File: src/rtl/timer_irq_source.sv
// Memory-mapped interval timer: TH reload, TL counter, TCON control/status, registered IRQ.
// Define TIMER_PRESCALE_EN to add the PSC prescaler register at offset 0x0C.
module timer_irq_source #(
  parameter logic [31:0] BASE_ADDR = 32'h4000_0000,
  parameter logic [31:0] RESET_TH  = 32'h0000_0000
) (
  input  logic        clk,
  input  logic        reset,
  input  logic        MemRead,
  input  logic        MemWrite,
  input  logic [31:0] Address,
  input  logic [31:0] WriteData,
  output logic [31:0] ReadData,
  output logic        Hit,
  output logic        IRQ
);

  logic [31:0] th_q, th_d;
  logic [31:0] tl_q, tl_d;
  logic        en_q, en_d;
  logic        ie_q, ie_d;
  logic        st_q, st_d;
  logic        irq_q, irq_d;

  logic [1:0]  regSel;
  logic        wrTh, wrTl, wrTcon;
  logic        tick, wrap;
  logic [31:0] rdMux;
  logic        unused_addr_bits;

  assign unused_addr_bits = ^Address[1:0];

  always_comb begin
    Hit    = (Address[31:4] == BASE_ADDR[31:4]);
    regSel = Address[3:2];
    wrTh   = MemWrite && Hit && (regSel == 2'd0);
    wrTl   = MemWrite && Hit && (regSel == 2'd1);
    wrTcon = MemWrite && Hit && (regSel == 2'd2);
  end

`ifdef TIMER_PRESCALE_EN
  logic [15:0] psc_q, psc_d;
  logic [15:0] pscCnt_q, pscCnt_d;
  logic        wrPsc;

  assign wrPsc = MemWrite && Hit && (regSel == 2'd3);
  assign tick  = en_q && (pscCnt_q == psc_q);

  always_comb begin
    psc_d    = wrPsc ? WriteData[15:0] : psc_q;
    pscCnt_d = pscCnt_q + 16'd1;
    if (wrPsc || wrTl || !en_q || (pscCnt_q == psc_q)) begin
      pscCnt_d = 16'd0;
    end
  end

  always_ff @(posedge clk or posedge reset) begin
    if (reset) begin
      psc_q    <= 16'd0;
      pscCnt_q <= 16'd0;
    end else begin
      psc_q    <= psc_d;
      pscCnt_q <= pscCnt_d;
    end
  end
`else
  assign tick = en_q;
`endif

  assign wrap = tick && (tl_q == 32'hFFFF_FFFF);

  // A TL write overrides both increment and reload; a wrap's status set beats a TCON clear.
  always_comb begin
    th_d  = wrTh ? WriteData : th_q;
    tl_d  = tl_q;
    en_d  = en_q;
    ie_d  = ie_q;
    st_d  = st_q;
    irq_d = st_q;
    if (wrTl) begin
      tl_d = WriteData;
    end else if (wrap) begin
      tl_d = th_q;
    end else if (tick) begin
      tl_d = tl_q + 32'd1;
    end
    if (wrTcon) begin
      en_d = WriteData[0];
      ie_d = WriteData[1];
      st_d = WriteData[2];
    end
    if (wrap && ie_q && !wrTl) begin
      st_d = 1'b1;
    end
  end

  always_ff @(posedge clk or posedge reset) begin
    if (reset) begin
      th_q  <= RESET_TH;
      tl_q  <= 32'd0;
      en_q  <= 1'b0;
      ie_q  <= 1'b0;
      st_q  <= 1'b0;
      irq_q <= 1'b0;
    end else begin
      th_q  <= th_d;
      tl_q  <= tl_d;
      en_q  <= en_d;
      ie_q  <= ie_d;
      st_q  <= st_d;
      irq_q <= irq_d;
    end
  end

  always_comb begin
    rdMux = 32'd0;
    case (regSel)
      2'd0: rdMux = th_q;
      2'd1: rdMux = tl_q;
      2'd2: rdMux = {29'd0, st_q, ie_q, en_q};
`ifdef TIMER_PRESCALE_EN
      2'd3: rdMux = {16'd0, psc_q};
`endif
      default: rdMux = 32'd0;
    endcase
    ReadData = (MemRead && Hit) ? rdMux : 32'd0;
  end

  assign IRQ = irq_q;

endmodule
File: config.mk
export PLATFORM = ihp-sg13g2
export DESIGN_NAME = timer_irq_source
export DESIGN_NICKNAME = d
export VERILOG_FILES = /design/src/rtl/timer_irq_source.sv
export SDC_FILE = /design/constraint.sdc
export NUM_CORES = 1
export LEC_CHECK = 0
export BUFFER_PORTS_ARGS = -buffer_cell sg13g2_buf_2
export CELL_PAD_IN_SITES_DETAIL_PLACEMENT = 1
export CELL_PAD_IN_SITES_GLOBAL_PLACEMENT = 1
export CORE_UTILIZATION = 39
export DETAILED_ROUTE_END_ITERATION = 8
export GPL_ROUTABILITY_DRIVEN = 0
export HOLD_SLACK_MARGIN = 0.08
export PLACE_DENSITY = 0.77
export SYNTH_ARGS = -nofsm -noshare
export SYNTH_HDL_FRONTEND = slang
export SYNTH_SLANG_ARGS = --single-unit
File: constraint.sdc
create_clock -name clk -period 1.5 [get_ports clk]
set_input_delay 0.075 -clock clk [delete_from_list [all_inputs] [get_ports clk]]
set_output_delay 0.075 -clock clk [all_outputs]
set_load 0.02 [all_outputs]
==> results of run 1 <==
==> metal layers <==
metal,GRT usage,routed length (µm)
Metal2,0.248,11800
Metal3,0.136,8420
Metal4,0.00160,764
Metal5,0,0
==> per-stage QoR <==
step / setup TNS, ns / setup WS (ns) / power, mW / hold slack (ns)
2_1_floorplan: 0 / 0.0295 / 2.46 / 0.171
3_3_place_gp: 0 / 0.0854 / 2.55 / 0.216
3_5_place_dp: 0 / 0.0191 / 2.56 / 0.215
4_1_cts: 0 / 0.0532 / 4.93 / 0.141
5_1_grt: -0.00112 / -0.00112 / 5.03 / 0.156
6_report: 0 / 0.0455 / 4.90 / 0.146
==> kinds of logic (layout without fill, tap and decap cells) <==
kind of cell           Yosys count  after routing  share of synthesized area
AO/OA/AOI/OAI                  119            119                      0.147
XOR/XNOR                         1              1                    0.00187
flip-flops                      68             68                      0.429
multiplexers                    40             40                     0.0935
AND/OR/NAND/NOR                222            222                      0.261
buffers and inverters           60            267                     0.0680
==> Yosys cell counts (all sizes together) (6+ instances only) <==
cell,n,area share
a21o,8,0.013
a21oi,66,0.077
and2,25,0.029
and3,6,0.0098
and4,7,0.013
buf,38,0.053
dfrbpq,68,0.43
inv,22,0.015
mux2,40,0.093
nand2,45,0.042
nand3,25,0.029
nand4,18,0.025
nor2,52,0.049
nor4,19,0.031
o21ai,36,0.042
or2,8,0.0093
==> worst register-to-register path: stages, from the launching register on <==
cell      delay [ns]
dfrbpq_1        0.22
nand4_1         0.14
buf_1           0.14
nor3_2          0.12
and4_1          0.23
buf_2           0.17
a21oi_1         0.09
a221oi_1        0.14
==> what timing repair did <==
item	in CTS	in global routing
endpoints found under the setup margin	1	29
pin swaps	0	1
endpoints found under the hold margin	67	0
gates cloned	0	0
hold buffers	32	0
gates resized for setup	1	9
==> power by group through the flow <==
stage / combinational (mW) / clock [mW] / sequential (mW)
finish: 0.206 / 2.31 / 2.38
detailed placement: 0.154 / 0 / 2.40
floorplan: 0.0529 / 0 / 2.41
global route: 0.227 / 2.42 / 2.38
CTS: 0.207 / 2.34 / 2.38
global placement: 0.148 / 0 / 2.40
==> worst max-delay path by stage <==
stage / to / start / slack, ns
4_1_cts: ReadData[10] / Address[7] / 0.05
2_1_floorplan: IRQ / reset / 0.03
5_1_grt: tl_q[24] / tl_q[0] / -0.001
6_report: ReadData[14] / Address[7] / 0.05
3_3_place_gp: th_q[2] / Address[7] / 0.09
3_5_place_dp: th_q[1] / Address[7] / 0.02
==> flip-flops by register name (all words and copies together), names as in the netlist <==
name	count
ie_q	1
tl_q	32
irq_d	1
en_q	1
IRQ	1
th_q	32
==> final cells by class <==
class / count / area (µm²) / share of cell area
Multi-Input combinational cell: 382 / 3940 / 0.378
Sequential cell: 68 / 3330 / 0.319
Timing Repair Buffer: 216 / 2220 / 0.213
Clock buffer: 17 / 749 / 0.0719
Inverter: 22 / 120 / 0.0115
Clock inverter: 12 / 65.3 / 0.00626
==> flow_summary_export.csv, run 1 <==
group,metric,value,unit
status,status,"complete, but fails checks",
status,failed_checks,"max-fanout violations",
setup_path,max_stage_delay,0.22,ns
sta,clock_skew,0.00918,ns
grt,antenna_found_initial,0,
synth,synth_seq_cells,68,
drt,routed_via_density,6.15,
power_and_ir_drop,p_sw_frac,0.160,
final_layout,fill_cells,1328,
sta,maxSlewHeadroom,0.893,
setup_path,cp.required,1.42,ns
final_layout,nNetsFinal,775,
drt,num_vias,4412,
final_layout,layout_common_cells,"110 x buf_2, 68 x dfrbpq_1, 66 x a21oi_1",
grt,grt_pass1_wl,32900,µm
synth,yosys_most_used_dff,"dfrbpq_1",
sta,tightest_slew,0.269,ns
setup_path,cp_top_family,"simple AND/OR/NAND/NOR gates",
final_layout,final_common_cell,"buf_2",
min_path,min_path_type,"in2async",
setup_path,crit_cells,10,
sta,finalCriticalPeriod,1.45,ns
placed_design,dp_cells,656,
setup_path,critPathArrivalTime,1.38,ns
clocking,cts_tree,"done",
setup_path,cp-start-kind,"input port",
final_layout,final_cells,717,
sta,final-setup-viol-count,0,
setup_path,r2r_end,"tl_q[28]",
grt,grt_use_total,0.0931,
setup_path,cp_num_buf_inv,5,
final_layout,antennaDiodeCount,0,
drt,drtIter0Drc,257,
clocking,clock_sinks,68,
setup_path,cpMostUsedCell,"buf_2",
grt,gr-total-overflow,0,
clocking,clock_latency,0.30,ns
clocking,cts_buffers,17,
floorplanning,taps,0,
grt,grt_max_degree,17,
placed_design,portBuffers,99,
sta,final_max_slew_viol_count,0,
placed_design,place_area,0.00903,mm²
clocking,cts_htree_levels,4,
floorplanning,die_h,176,µm
power_and_ir_drop,peakVddDrop,5530,µV
floorplanning,ios,102,
synth,syn-num-nets,578,
clocking,cts_buffer_depth,2,
drt,drc_errors,0,
clocking,post-cts-setup-buffers,0,
setup_path,worstPathMaxFanout,8,
synth,yosys_warnings,1,
power_and_ir_drop,combPwrFrac,0.042,
floorplanning,die_w,176,µm
power_and_ir_drop,clkPwrFrac,0.471,
setup_path,worst_setup_path_end_kind,"primary output",
floorplanning,start_util,0.406,
flow_run,cap_violations,0,
power_and_ir_drop,power_frac_seq,0.486,
sta,drv_fanout,1,
setup_path,worst-setup-path-type,"in2out",
floorplanning,dieArea,0.0310,mm²
drt,wl_per_cell,29.2,µm
power_and_ir_drop,p_per_area,470,mW/mm²
floorplanning,core_area,0.0191,mm²
floorplanning,rows,36,
grt,grt_pass1_vias,4716,
synth,ys_seq_area_frac,0.429,
clocking,cts-root-buf,"buf_8",
clocking,path_clk_slew,0.03,ns
sta,final-hold-violation-count,0,
final_layout,finish.utilization,0.545,
sta,rsz0062_at_grt,"true",
placed_design,dp_hpwl,16200,µm
setup_path,path_cells,"buf_2, or4_1, nor4_2, buf_2, and4_1, nand2_2, buf_8, buf_4, nor2_1, buf_2",
setup_path,ff2ff_path_depth,7,
setup_path,cp_slowest_cell,"or4_1",
synth,synth_cell_types,31,
final_layout,drive_above_1_share,0.208,
sta,max_freq,0.688,GHz
synth,synth.cell_area,0.00777,mm²
setup_path,rrSetupSlack,0.11,ns
power_and_ir_drop,switching_power,0.786,mW
drt,dr.pass1.iters,4,
synth,netlist_instances,510,
power_and_ir_drop,power.internal,4.11,mW
drt,postRouteAntennaNets,0,
final_layout,design_area,0.0104,mm²
setup_path,r2r_start,"tl_q[19]",
final_layout,syn2layout_area_growth,34.3,%
sta,fin_crit_sh,0.970,
synth,syn_area_per_cell,15.2,µm²
power_and_ir_drop,cellLeakagePower,544,nW
drt,drt-total-wl,21000,µm
(Power assumes the default switching activity.)
==> run 2: changes to the inputs <==
Settings changed: GPL_TIMING_DRIVEN from default to 0, PLACE_DENSITY 0.77 to default, PLACE_DENSITY_LB_ADDON from default to 0.1.
==> run 2 against run 1 <==
  * Sequential share of layout area fell by 1.1 points
  * Largest cell class unchanged
  * Critical path depth grew 1
  * Clock-buffer cell count stayed put
  * Hold slack gained 0.024 ns
  * Clock skew grew 0.0067 ns
  * Setup slack got worse by 0.032 ns
  * Cell count grew 4.2%
  * Via count up 5.6%
  * Routed wire length rose by 16%
  * The flow still finishes with violations (max-fanout violations)
  * Clock power barely moved
==> flow_summary_export.csv, run 2 (synthesis gave the netlist of run 1 again) <==
group,metric,value,unit
floorplanning,dieArea,0.0310,mm²
sta,hold_ws,0.170,ns
final_layout,finish.utilization,0.570,
final_layout,design_area,0.0109,mm²
final_layout,largest_registers,"th_q: 32 flops, tl_q: 32 flops",
clocking,clock_sinks,68,
sta,fin_crit_sh,0.991,
clocking,cts_buffer_depth,2,
sta,final-setup-viol-count,0,
clocking,clock_latency,0.30,ns
final_layout,layout_common_cells,"120 x buf_2, 73 x buf_1, 66 x a21oi_1",
floorplanning,start_util,0.406,
floorplanning,rows,36,
sta,tns,0,ns
floorplanning,ios,102,
sta,drv_fanout,1,
final_layout,nNetsFinal,805,
grt,grt_pass1_wl,36100,µm
final_layout,syn2layout_area_growth,40.5,%
placed_design,portBuffers,98,
sta,tightest_slew,0.514,ns
floorplanning,die_w,176,µm
setup_path,cp.required,1.65,ns
drt,drtIter0Drc,271,
grt,gr-total-overflow,0,
final_layout,multi_input_area,0.00401,mm²
sta,finalCriticalPeriod,1.49,ns
sta,final_max_slew_viol_count,0,
final_layout,drive_above_1_share,0.256,
drt,dr.pass1.iters,4,
drt,drc_errors,0,
sta,clock_skew,0.0158,ns
min_path,min_path_type,"in2reg",
power_and_ir_drop,peakVddDrop,16300,µV
sta,maxSlewHeadroom,0.795,
sta,final-hold-violation-count,0,
placed_design,dp_slack,-0.689,ns
grt,grt_max_degree,17,
power_and_ir_drop,power,4.93,mW
grt,antenna_found_initial,0,
sta,fin_ws,0.0134,ns
clocking,cts_htree_levels,4,
floorplanning,taps,0,
final_layout,final_common_cell,"buf_2",
sta,max_freq,0.673,GHz
status,status,"complete, but fails checks",
floorplanning,core_area,0.0191,mm²
final_layout,final_cells,747,
drt,num_vias,4657,
setup_path,critPathArrivalTime,1.64,ns
clocking,cts-root-buf,"buf_8",
drt,routed_via_density,6.23,
grt,grt_use_total,0.105,
drt,postRouteAntennaNets,0,
setup_path,worst-setup-path-type,"reg2reg",
setup_path,cp-start-kind,"flip-flop",
final_layout,antennaDiodeCount,0,
power_and_ir_drop,p_per_area,452,mW/mm²
grt,grt_pass1_vias,4813,
drt,wl_per_cell,32.6,µm
setup_path,worst_setup_path_end_kind,"flip-flop",
setup_path,worstPathMaxFanout,7,
final_layout,fill_cells,1288,
placed_design,dp_cells,644,
clocking,path_clk_slew,0.03,ns
status,failed_checks,"max-fanout violations",
placed_design,dp_hpwl,18500,µm
clocking,cts_buffers,17,
clocking,cts_tree,"done",
placed_design,place_area,0.00892,mm²
power_and_ir_drop,cellLeakagePower,525,nW
drt,drt-total-wl,24400,µm
final_layout,seqCellArea,0.00336,mm²
floorplanning,die_h,176,µm
flow_run,cap_violations,0,
sta,rsz0062_at_grt,"true",
[run 2: cell count changes in the layout (fill, tap and decap cells not counted), moves of 3 or more]
| cell | delta |
|---|---|
| dfrbpq_1 | -16 |
| dfrbpq_2 | +16 |
| buf_1 | +12 |
| buf_2 | +10 |
| buf_4 | +5 |
| nor4_1 | -5 |
| nor4_2 | +5 |
| buf_16 | +3 |
[run 2: final timing paths]
kind / from / end / slack, ns / cells past startpoint
min: MemWrite / en_q / 0.17 / 5
max reg2reg: tl_q[9] / tl_q[14] / 0.01 / 11
min reg2reg: irq_d / IRQ / 0.22 / 0
min in group asynchronous: reset / tl_q[9] / 0.27 / 3
max: tl_q[9] / tl_q[14] / 0.01 / 11
max in group asynchronous: reset / th_q[22] / 0.58 / 5
[run 2: layer usage]
layer / up-vias / wire length, µm / global-route usage
Metal2: 2216 / 13100 / 0.267
Metal5: - / 12 / 0
Metal1: 2322 / - / -
Metal4: 2 / 701 / 0.000729
Metal3: 117 / 10500 / 0.163
[run 2: final cells by class]
type	instances	share of cell area
repair buffers	213	0.205
clock inverters	12	0.00599
flip-flops and latches	68	0.308
plain buffers	33	0.0344
inverters	22	0.0110
clock buffers	17	0.0687
multi-input cells	382	0.367
[run 2: power by group]
part / switching [mW] / total [mW] / internal [mW]
registers: 0.0000404 / 2.39 / 2.39
clock network: 0.709 / 2.33 / 1.62
logic: 0.106 / 0.218 / 0.112
[run 2: critical path, stage by stage, from the launching register on]
cell and delay [ns]:
dfrbpq_1 0.19, buf_8 0.08, nand4_1 0.09, buf_2 0.11, nor3_2 0.14, and4_1 0.23, buf_8 0.10, buf_16 0.07
buf_16 0.07, buf_16 0.07, nand2_2 0.05, a221oi_1 0.14
[run 2: what timing repair did]
action	CTS	global route
hold endpoints to repair	67	0
pin swaps	13	23
setup endpoints to repair	74	61
gates cloned	0	0
hold buffers	32	0
gates resized for setup	38	33
setup buffers	15	32
==> run 3: changes to the inputs <==
Settings changed: CORE_ASPECT_RATIO from default to 1.5.
==> run 3 against run 2 <==
  * The flow still finishes with violations (max-fanout violations)
  * Clock power hardly changed
  * Combinational power hardly changed
  * Total power about the same
  * Sequential share of layout area increased by 0.18 points
  * Critical path type unchanged
==> flow_summary_export.csv, run 3 (synthesis gave the netlist of run 1 again) <==
group,metric,value,unit
status,status,"complete, but fails checks",
status,failed_checks,"max-fanout violations",
floorplanning,core_area,0.0195,mm²
final_layout,finish.utilization,0.554,
floorplanning,start_util,0.398,
sta,max_freq,0.690,GHz
sta,hold_ws,0.133,ns
drt,routed_via_density,6.27,
setup_path,cp-start-kind,"flip-flop",
sta,finalCriticalPeriod,1.45,ns
flow_run,cap_violations,0,
grt,grt_use_total,0.104,
sta,fin_crit_sh,0.966,
drt,drc_errors,0,
power_and_ir_drop,p_sw_frac,0.164,
drt,wl_per_cell,32.2,µm
final_layout,final_common_cell,"buf_2",
setup_path,r2r_start,"tl_q[26]",
setup_path,max_stage_delay,0.23,ns
grt,grt_pass1_wl,35500,µm
power_and_ir_drop,combPwrFrac,0.044,
drt,drt-total-wl,23800,µm
setup_path,cp.required,1.66,ns
final_layout,antennaDiodeCount,0,
setup_path,setup.worst_path.start,"tl_q[26]",
final_layout,layout_common_cells,"117 x buf_2, 68 x buf_1, 64 x a21oi_1",
final_layout,fill_cells,1321,
floorplanning,ios,102,
setup_path,path_cells,"nand3_1, nor4_2, and4_1, buf_8, buf_16, buf_8, buf_16, nand2_2, a221oi_1",
drt,route.metal3.wl,9590,µm
floorplanning,taps,0,
floorplanning,die_w,150,µm
grt,gr-total-overflow,0,
final_layout,drive_above_1_share,0.248,
floorplanning,dieArea,0.0312,mm²
sta,tightest_slew,0.544,ns
clocking,cts-root-buf,"buf_8",
power_and_ir_drop,power_frac_seq,0.484,
setup_path,cp_top_family,"simple AND/OR/NAND/NOR gates",
sta,clock_skew,0.00364,ns
final_layout,seqCellArea,0.00335,mm²
grt,antenna_found_initial,0,
sta,drv_fanout,1,
clocking,clock_latency,0.30,ns
grt,grt_pass1_vias,4882,
min_path,hold_start,"MemWrite",
sta,final-hold-violation-count,0,
clocking,clock_sinks,68,
sta,final_max_slew_viol_count,0,
drt,metal4_length,672,µm
power_and_ir_drop,cellLeakagePower,553,nW
floorplanning,rows,45,
drt,routed.top_layer,"Metal4",
clocking,cts_buffers,17,
sta,maxSlewHeadroom,0.783,
drt,drtIter0Drc,268,
placed_design,portBuffers,98,
power_and_ir_drop,power.internal,4.12,mW
drt,drt-metal2-wl,13500,µm
clocking,cts_htree_levels,4,
floorplanning,die_h,208,µm
clocking,cts_tree,"done",
min_path,min_path_type,"in2reg",
power_and_ir_drop,switching_power,0.810,mW
drt,dr.pass1.iters,5,
final_layout,multi_input_area,0.00401,mm²
drt,postRouteAntennaNets,0,
sta,final-setup-viol-count,0,
final_layout,syn2layout_area_growth,39.2,%
power_and_ir_drop,p_per_area,456,mW/mm²
setup_path,worst-setup-path-type,"reg2reg",
power_and_ir_drop,power,4.93,mW
clocking,path_clk_slew,0.03,ns
setup_path,cp_slowest_cell,"and4_1",
setup_path,worstPathMaxFanout,8,
placed_design,dp_hpwl,17800,µm
drt,num_vias,4628,
grt,grt_max_degree,17,
setup_path,critPathArrivalTime,1.61,ns
setup_path,worst_setup_path_end_kind,"flip-flop",
power_and_ir_drop,peakVddDrop,7840,µV
final_layout,nNetsFinal,796,
clocking,cts_buffer_depth,2,
power_and_ir_drop,clkPwrFrac,0.472,
setup_path,cp_num_buf_inv,4,
final_layout,largest_registers,"th_q: 32 flops, tl_q: 32 flops",
## run 3: layout make-up
type / instances / share of cell area
Sequential cell: 68 / 0.310
Multi-Input combinational cell: 382 / 0.371
Clock inverter: 12 / 0.00604
Inverter: 22 / 0.0111
Timing Repair Buffer: 203 / 0.198
Clock buffer: 17 / 0.0693
Buffer: 34 / 0.0339
## run 3: tightest hold or removal path: stages
cell	delay, ns
buf_2	0.07
nand3_1	0.04
nor4_1	0.10
nand2_1	0.07
o21ai_1	0.04
## run 3: power by group through the flow
stage | sequential (mW) | clock, mW | combinational, mW
after floorplan | 2.41 | 0 | 0.0529
after global placement | 2.41 | 0 | 0.144
after detailed placement | 2.40 | 0 | 0.161
after CTS | 2.38 | 2.34 | 0.216
after global routing | 2.38 | 2.43 | 0.238
final | 2.39 | 2.32 | 0.219
## run 3: routing by layer
layer,global-route usage,vias up
Metal1,-,2311
Metal2,0.275,2208
Metal3,0.153,109
Metal4,0.00116,0
Metal5,0,-
## run 3: timing repair
action,in CTS,in global routing
hold buffers,32,0
pin swaps,15,20
setup buffers,18,18
gates resized for setup,30,30
hold endpoints to repair,67,0
endpoints found under the setup margin,82,48
## run 3: final timing paths
kind | end | slack [ns] | depth (start not counted)
hold / removal | en_q | 0.13 | 5
min in group asynchronous | tl_q[19] | 0.22 | 3
max in group asynchronous | tl_q[29] | 0.65 | 5
setup / recovery | tl_q[14] | 0.05 | 9
setup reg to reg | tl_q[14] | 0.05 | 9
hold reg to reg | IRQ | 0.23 | 0
## run 3: stage by stage
stage	cells	worst slack (ns)	setup TNS, ns	instance area [µm²]
final	738	0.0510	0	10800
after global routing	738	-0.0120	-0.0392	10800
after CTS	722	-0.00946	-0.00946	10600
after detailed placement	645	-0.659	-24.62	8920
after global placement	608	-0.645	-48.99	8650
after floorplan	510	0.0295	0	7770
